## src/rtl/systolic_pkg.sv

```systemverilog
// systolic_pkg: shared state encoding, default
// sizing and lane-slice macro for the feeder.
`ifndef SYSTOLIC_PKG_SV
`define SYSTOLIC_PKG_SV

`define SYS_LANE(v, i, w) v[(i)*(w) +: (w)]

package systolic_pkg;

  localparam int N_DEF  = 6;
  localparam int DW_DEF = 32;

  typedef enum logic [2:0] {
    S_LOAD  = 3'd0,
    S_CLEAR = 3'd1,
    S_FEED  = 3'd2,
    S_DRAIN = 3'd3,
    S_DONE  = 3'd4
  } state_t;

endpackage

`endif

```

## src/rtl/skew_lane_sel.sv

```systemverilog
// skew_lane_sel: picks element t-lane of a stored
// row/column, or zero outside the wavefront.
module skew_lane_sel
  import systolic_pkg::*;
#(
  parameter int N  = N_DEF,
  parameter int DW = DW_DEF,
  parameter int CW = 4
) (
  input  logic [CW-1:0]   lane,
  input  logic [CW-1:0]   t,
  input  logic [N*DW-1:0] vec,
  output logic [DW-1:0]   op
);

  logic [CW-1:0] k;

  always_comb begin
    k  = t - lane;
    op = '0;
    if (t >= lane && k < CW'(N))
      op = `SYS_LANE(vec, k, DW);
  end

endmodule

```

## src/rtl/systolic_feeder.sv

```systemverilog
// systolic_feeder: loads A and B row by row, then
// drives skewed wavefronts into the systolic array.
module systolic_feeder
  import systolic_pkg::*;
#(
  parameter int N  = N_DEF,
  parameter int DW = DW_DEF
) (
  input  logic          clk,
  input  logic          rst,
  input  logic          ld_valid,
  output logic          ld_ready,
  input  logic [N*DW-1:0] ld_data,
  output logic [N*DW-1:0] a_out,
  output logic [N*DW-1:0] b_out,
  output logic          arr_clr,
  output logic          feed_active,
  output logic          done
);

  localparam int CW = $clog2(2*N);
  localparam logic [CW-1:0] LAST_BEAT = CW'(2*N-1);
  localparam logic [CW-1:0] LAST_FEED = CW'(2*N-2);
  localparam logic [CW-1:0] LAST_DRN  = CW'(N-1);

  state_t        st, st_n;
  logic [CW-1:0] beat, beat_n;
  logic [CW-1:0] t, t_n;
  logic          acc;

  // rows 0..N-1 hold A, rows N..2N-1 hold B
  logic [N*DW-1:0] mem [2*N];
  logic [N*DW-1:0] a_sel, b_sel;

  assign acc = (st == S_LOAD) && ld_valid;

  always_comb begin
    st_n   = st;
    beat_n = beat;
    t_n    = t;
    unique case (st)
      S_LOAD: begin
        if (acc) begin
          if (beat == LAST_BEAT) begin
            st_n   = S_CLEAR;
            beat_n = '0;
          end else begin
            beat_n = beat + 1'b1;
          end
        end
      end
      S_CLEAR: begin
        st_n = S_FEED;
        t_n  = '0;
      end
      S_FEED: begin
        if (t == LAST_FEED) begin
          st_n = S_DRAIN;
          t_n  = '0;
        end else begin
          t_n = t + 1'b1;
        end
      end
      S_DRAIN: begin
        if (t == LAST_DRN) begin
          st_n = S_DONE;
          t_n  = '0;
        end else begin
          t_n = t + 1'b1;
        end
      end
      S_DONE: begin
        st_n   = S_LOAD;
        t_n    = '0;
        beat_n = '0;
      end
      default: st_n = S_LOAD;
    endcase
  end

  always_ff @(posedge clk) begin
    if (rst) begin
      st   <= S_LOAD;
      beat <= '0;
      t    <= '0;
    end else begin
      st   <= st_n;
      beat <= beat_n;
      t    <= t_n;
    end
  end

  always_ff @(posedge clk) begin
    if (acc)
      mem[beat] <= ld_data;
  end

  for (genvar i = 0; i < N; i++) begin : g_lane
    logic [N*DW-1:0] col;
    for (genvar r = 0; r < N; r++) begin : g_col
      assign `SYS_LANE(col, r, DW) =
        `SYS_LANE(mem[N+r], i, DW);
    end

    skew_lane_sel #(
      .N (N),
      .DW(DW),
      .CW(CW)
    ) u_a (
      .lane(CW'(i)),
      .t   (t_n),
      .vec (mem[i]),
      .op  (`SYS_LANE(a_sel, i, DW))
    );

    skew_lane_sel #(
      .N (N),
      .DW(DW),
      .CW(CW)
    ) u_b (
      .lane(CW'(i)),
      .t   (t_n),
      .vec (col),
      .op  (`SYS_LANE(b_sel, i, DW))
    );
  end

  // outputs follow the next state so they line
  // up with the state they describe
  always_ff @(posedge clk) begin
    if (rst) begin
      ld_ready    <= 1'b1;
      arr_clr     <= 1'b0;
      feed_active <= 1'b0;
      done        <= 1'b0;
      a_out       <= '0;
      b_out       <= '0;
    end else begin
      ld_ready    <= st_n == S_LOAD;
      arr_clr     <= st_n == S_CLEAR;
      feed_active <= st_n == S_FEED;
      done        <= st_n == S_DONE;
      a_out <= (st_n == S_FEED) ? a_sel : '0;
      b_out <= (st_n == S_FEED) ? b_sel : '0;
    end
  end

endmodule

```

## config.mk

```make
export PLATFORM = asap7
export DESIGN_NAME = systolic_feeder
export DESIGN_NICKNAME = d
export VERILOG_FILES = /design/src/rtl/systolic_pkg.sv /design/src/rtl/skew_lane_sel.sv /design/src/rtl/systolic_feeder.sv
export SDC_FILE = /design/constraint.sdc
export NUM_CORES = 2
export LEC_CHECK = 0
export BUFFER_PORTS_ARGS = -buffer_cell BUFx2_ASAP7_75t_R
export CAP_MARGIN = 20
export CORE_MARGIN = 2
export CORE_UTILIZATION = 55
export CORNER = WC
export DETAILED_ROUTE_END_ITERATION = 8
export PLACE_DENSITY_LB_ADDON = 0.08
export SLEW_MARGIN = 20
export SYNTH_ARGS = -nofsm -noshare
export SYNTH_HDL_FRONTEND = slang
export SYNTH_SLANG_ARGS = --single-unit
```

## constraint.sdc

```tcl
# times in ps, capacitances in fF
create_clock -name clk -period 600 [get_ports clk]
set_clock_uncertainty 15 [all_clocks]
set_input_delay 30 -clock clk [delete_from_list [all_inputs] [get_ports clk]]
set_output_delay 30 -clock clk [all_outputs]
set_load 0.5 [all_outputs]
```

==> summary.md <==
| Metric | Value |
|---|---|
| Placer Congestion | 0.615 |
| CTS tree | done |
| Sequential cell area fraction in the yosys report | 48.4% |
| Top_reg_cell synth | DFFHQNx1 |
| Reg clk slew, reported paths | 23 ps |
| # port buffers | 582 |
| Final Max Tran Viols | 0 |
| Final setup viols | 196 |
| Die H | slightly below 60 µm |
| Failing checks | setup timing |
| CP Data Arrival Time | 743 ps |
| Area growth syn-to-layout | 12.6% |
| Status | finished, violations left |
| Largest net degree at the start of global routing | 65 |
| Clock sinks | 2702 |
| Register bit count reported by yosys | 2702 |
| Slew @ Worst Pin | 228 ps |
| Synthesized instance count | approximately 12000 |
| Placed cells | 13000 |
| Hold Path Class | in -> reg |
| Synthesis Warnings | 1 |
| Htree depth | 4 |
| Vias | 117000 |
| Nets | 13600 |
| Async set or reset register ratio after synthesis | 0% |
| Min cycle time layout | between 600 and 700 ps |
| Root buf cell | BUFx16f |
| First-pass DRT Iterations | 4 |
| CP Launch Type | flip-flop |
| Final WS setup | -18.7 ps |
| F_max | between 1.5 and 2 GHz |
| Vias in the first global route | 98900 |
| Starting density of the core | 55.5% |
| Clock latency on the worst-skew pair | 169 ps |
| Peak supply drop | 4.07 mV |
| Wire length per cell | approximately 3.5 µm |
| Total grt overflow | 0 |
| Number of buffers created by CTS | 154 |
| I/O pin count | 583 |
| Maximum clock insertion buffer count | 4 |
| # rows | 200 |
| Die area | 3410 µm² |
| RSZ-0062 raised after global routing | true |
| Antenna-violating nets left | 0 |
| Most frequent cells in the layout | 2752 x AO21x1, 2702 x DFFHQNx1, 2326 x NOR2x1, 1661 x BUFx2, 824 x INVx1 |
| Final worst-path cycle share | 103% |
| PwrDens | 5890 nW/µm² |
| Syn Area/Cell | 0.132 µm² |
| Post-Syn Area | 1630 µm² |
| Leak | between 20000 and 30000 nW |
| GRT Total Usage | about 16% |
| Share of post-route cells with drive strength above 1 | approximately 30% |
| Crit-path max FO | 20 |
| Final Hold Fails | 0 |
| Most common cell after layout, fill and taps aside | AO21x1 |
| # DRC | 0 |
| Slew HR | 28.7% |
| DP Worst Slack | -39.6 ps |
| Die Wd | 58.4 µm |
| N_diodes | 0 |
| Synth unique cells | 38 |
| Detailed Route WL | 48900 µm |
| R2R setup slack | -19 ps |
| Synthesized Nets | 12500 |
| Post-DP HPWL | 34100 µm |
| CORE AREA | 2930 µm² |
| First-pass GRT wire length | 67200 µm |
| Crit. End Element | flip-flop |
| Drt initial violations | 3195 |
| Layout Cells excl Fill | 14100 |
| Fill count | 14700 |
| CP Class | reg -> reg |
| Detailed-route vias per instance | 8.25 |
| Req. time, crit path | 724 ps |
| Max cap viols | 0 |
-- Yosys cell counts, drive strengths merged (14+ instances only) --
master  instances  area (µm²)
AND2          621        54.5
AND3           25        2.20
AO21         2754         241
AO32           71        8.28
BUF          1142        85.4
DFFHQN       2702         788
INV           826        36.1
NAND2         509        44.6
NOR2         2333         204
OA21          445        45.4
OA211         368        42.9
OA22           72        10.5
OA222          65        11.4
OAI22         329        48.0
OR3            14        1.22
-- layout make-up --
type / count / area (µm²) / area share [%]
well taps: 602 / 17.6 / 0.957
inverters: 826 / 36.2 / 1.97
repair buffers: 2095 / 186 / 10.1
multi-input cells: 7644 / 720 / 39.3
flip-flops and latches: 2702 / 788 / 43.0
clock buffers: 237 / 82.3 / 4.49
clock inverters: 36 / 3.76 / 0.205
-- power breakdown --
part	leakage, nW	internal (mW)	switching [mW]
sequential	8490	5.08	0.375
combinational	15500	0.805	0.580
clock	1870	2.43	1.51
total	25900	8.32	2.47
-- stage by stage --
| step | util [%] | hold slack, ps | setup TNS (ps) | power, mW | instance area [µm²] |
|---|---|---|---|---|---|
| floorplan | - | 9.87 | 0 | 6.69 | 1630 |
| global placement | 56.9 | 56.8 | -1403 | 6.88 | 1670 |
| detailed placement | 56.9 | 57.2 | -2964 | 6.90 | 1670 |
| CTS | 62.1 | 0.0170 | -1.91 | 10.8 | 1820 |
| global route | 62.5 | 8.96 | -2047 | 11.0 | 1830 |
| finish | 62.5 | 19.9 | -1025 | 10.8 | 1830 |
-- sequential cells by signal (all words and copies together) (netlist names) --
register     flops
arr_clr          1
t                4
b_out          192
feed_active      1
ld_ready         1
a_out          192
mem           2304
st               3
beat             4
-- kinds of logic (layout without fill, tap and decap cells) --
logic type	Yosys count	after routing	synth area share, %
buffers and inverters	1968	3194	7.46
AND/OR/NAND/NOR	3519	3520	18.9
AO/OA/AOI/OAI	4118	4118	25.2
flip-flops	2702	2702	48.4
XOR/XNOR	6	6	0.0600
-- critical path, stage by stage, from the launching register on --
cell and delay [ps]:
DFFHQNx1 80, BUFx6f 35, NAND2x1 17, OR4x1 73
AO32x2 72, BUFx6f 43, OR2x6 55, BUFx12f 40
BUFx12f 43, OAI22x1 20, AND2x2 35, OA21x2 31
-- layer usage --
metal,vias up,GRT usage [%],routed length [µm]
M1,42600,-,-
M2,64300,38.5,17200
M3,8652,33.1,23200
M4,1059,5.22,7130
M5,28,2.95,1440
M6,10,0,20
M7,-,0,3
-- path summary, 6_finish.rpt --
check,start,endpoint,cells after the start
max reg2reg,st[0],b_out[182],11
max,st[0],b_out[182],11
min reg2reg,mem[3][145],a_out[113],2
min,ld_data[126],mem[7][126],5
-- repair_timing --
item                                    in CTS  in global routing
pin swaps                                   11                 41
hold endpoints to repair                  2317                  0
resized for setup                           46                207
setup buffers                               12                 19
hold buffers                               865                  0
cloned                                       0                 10
endpoints found under the setup margin     359                485
(Power assumes the default switching activity.)
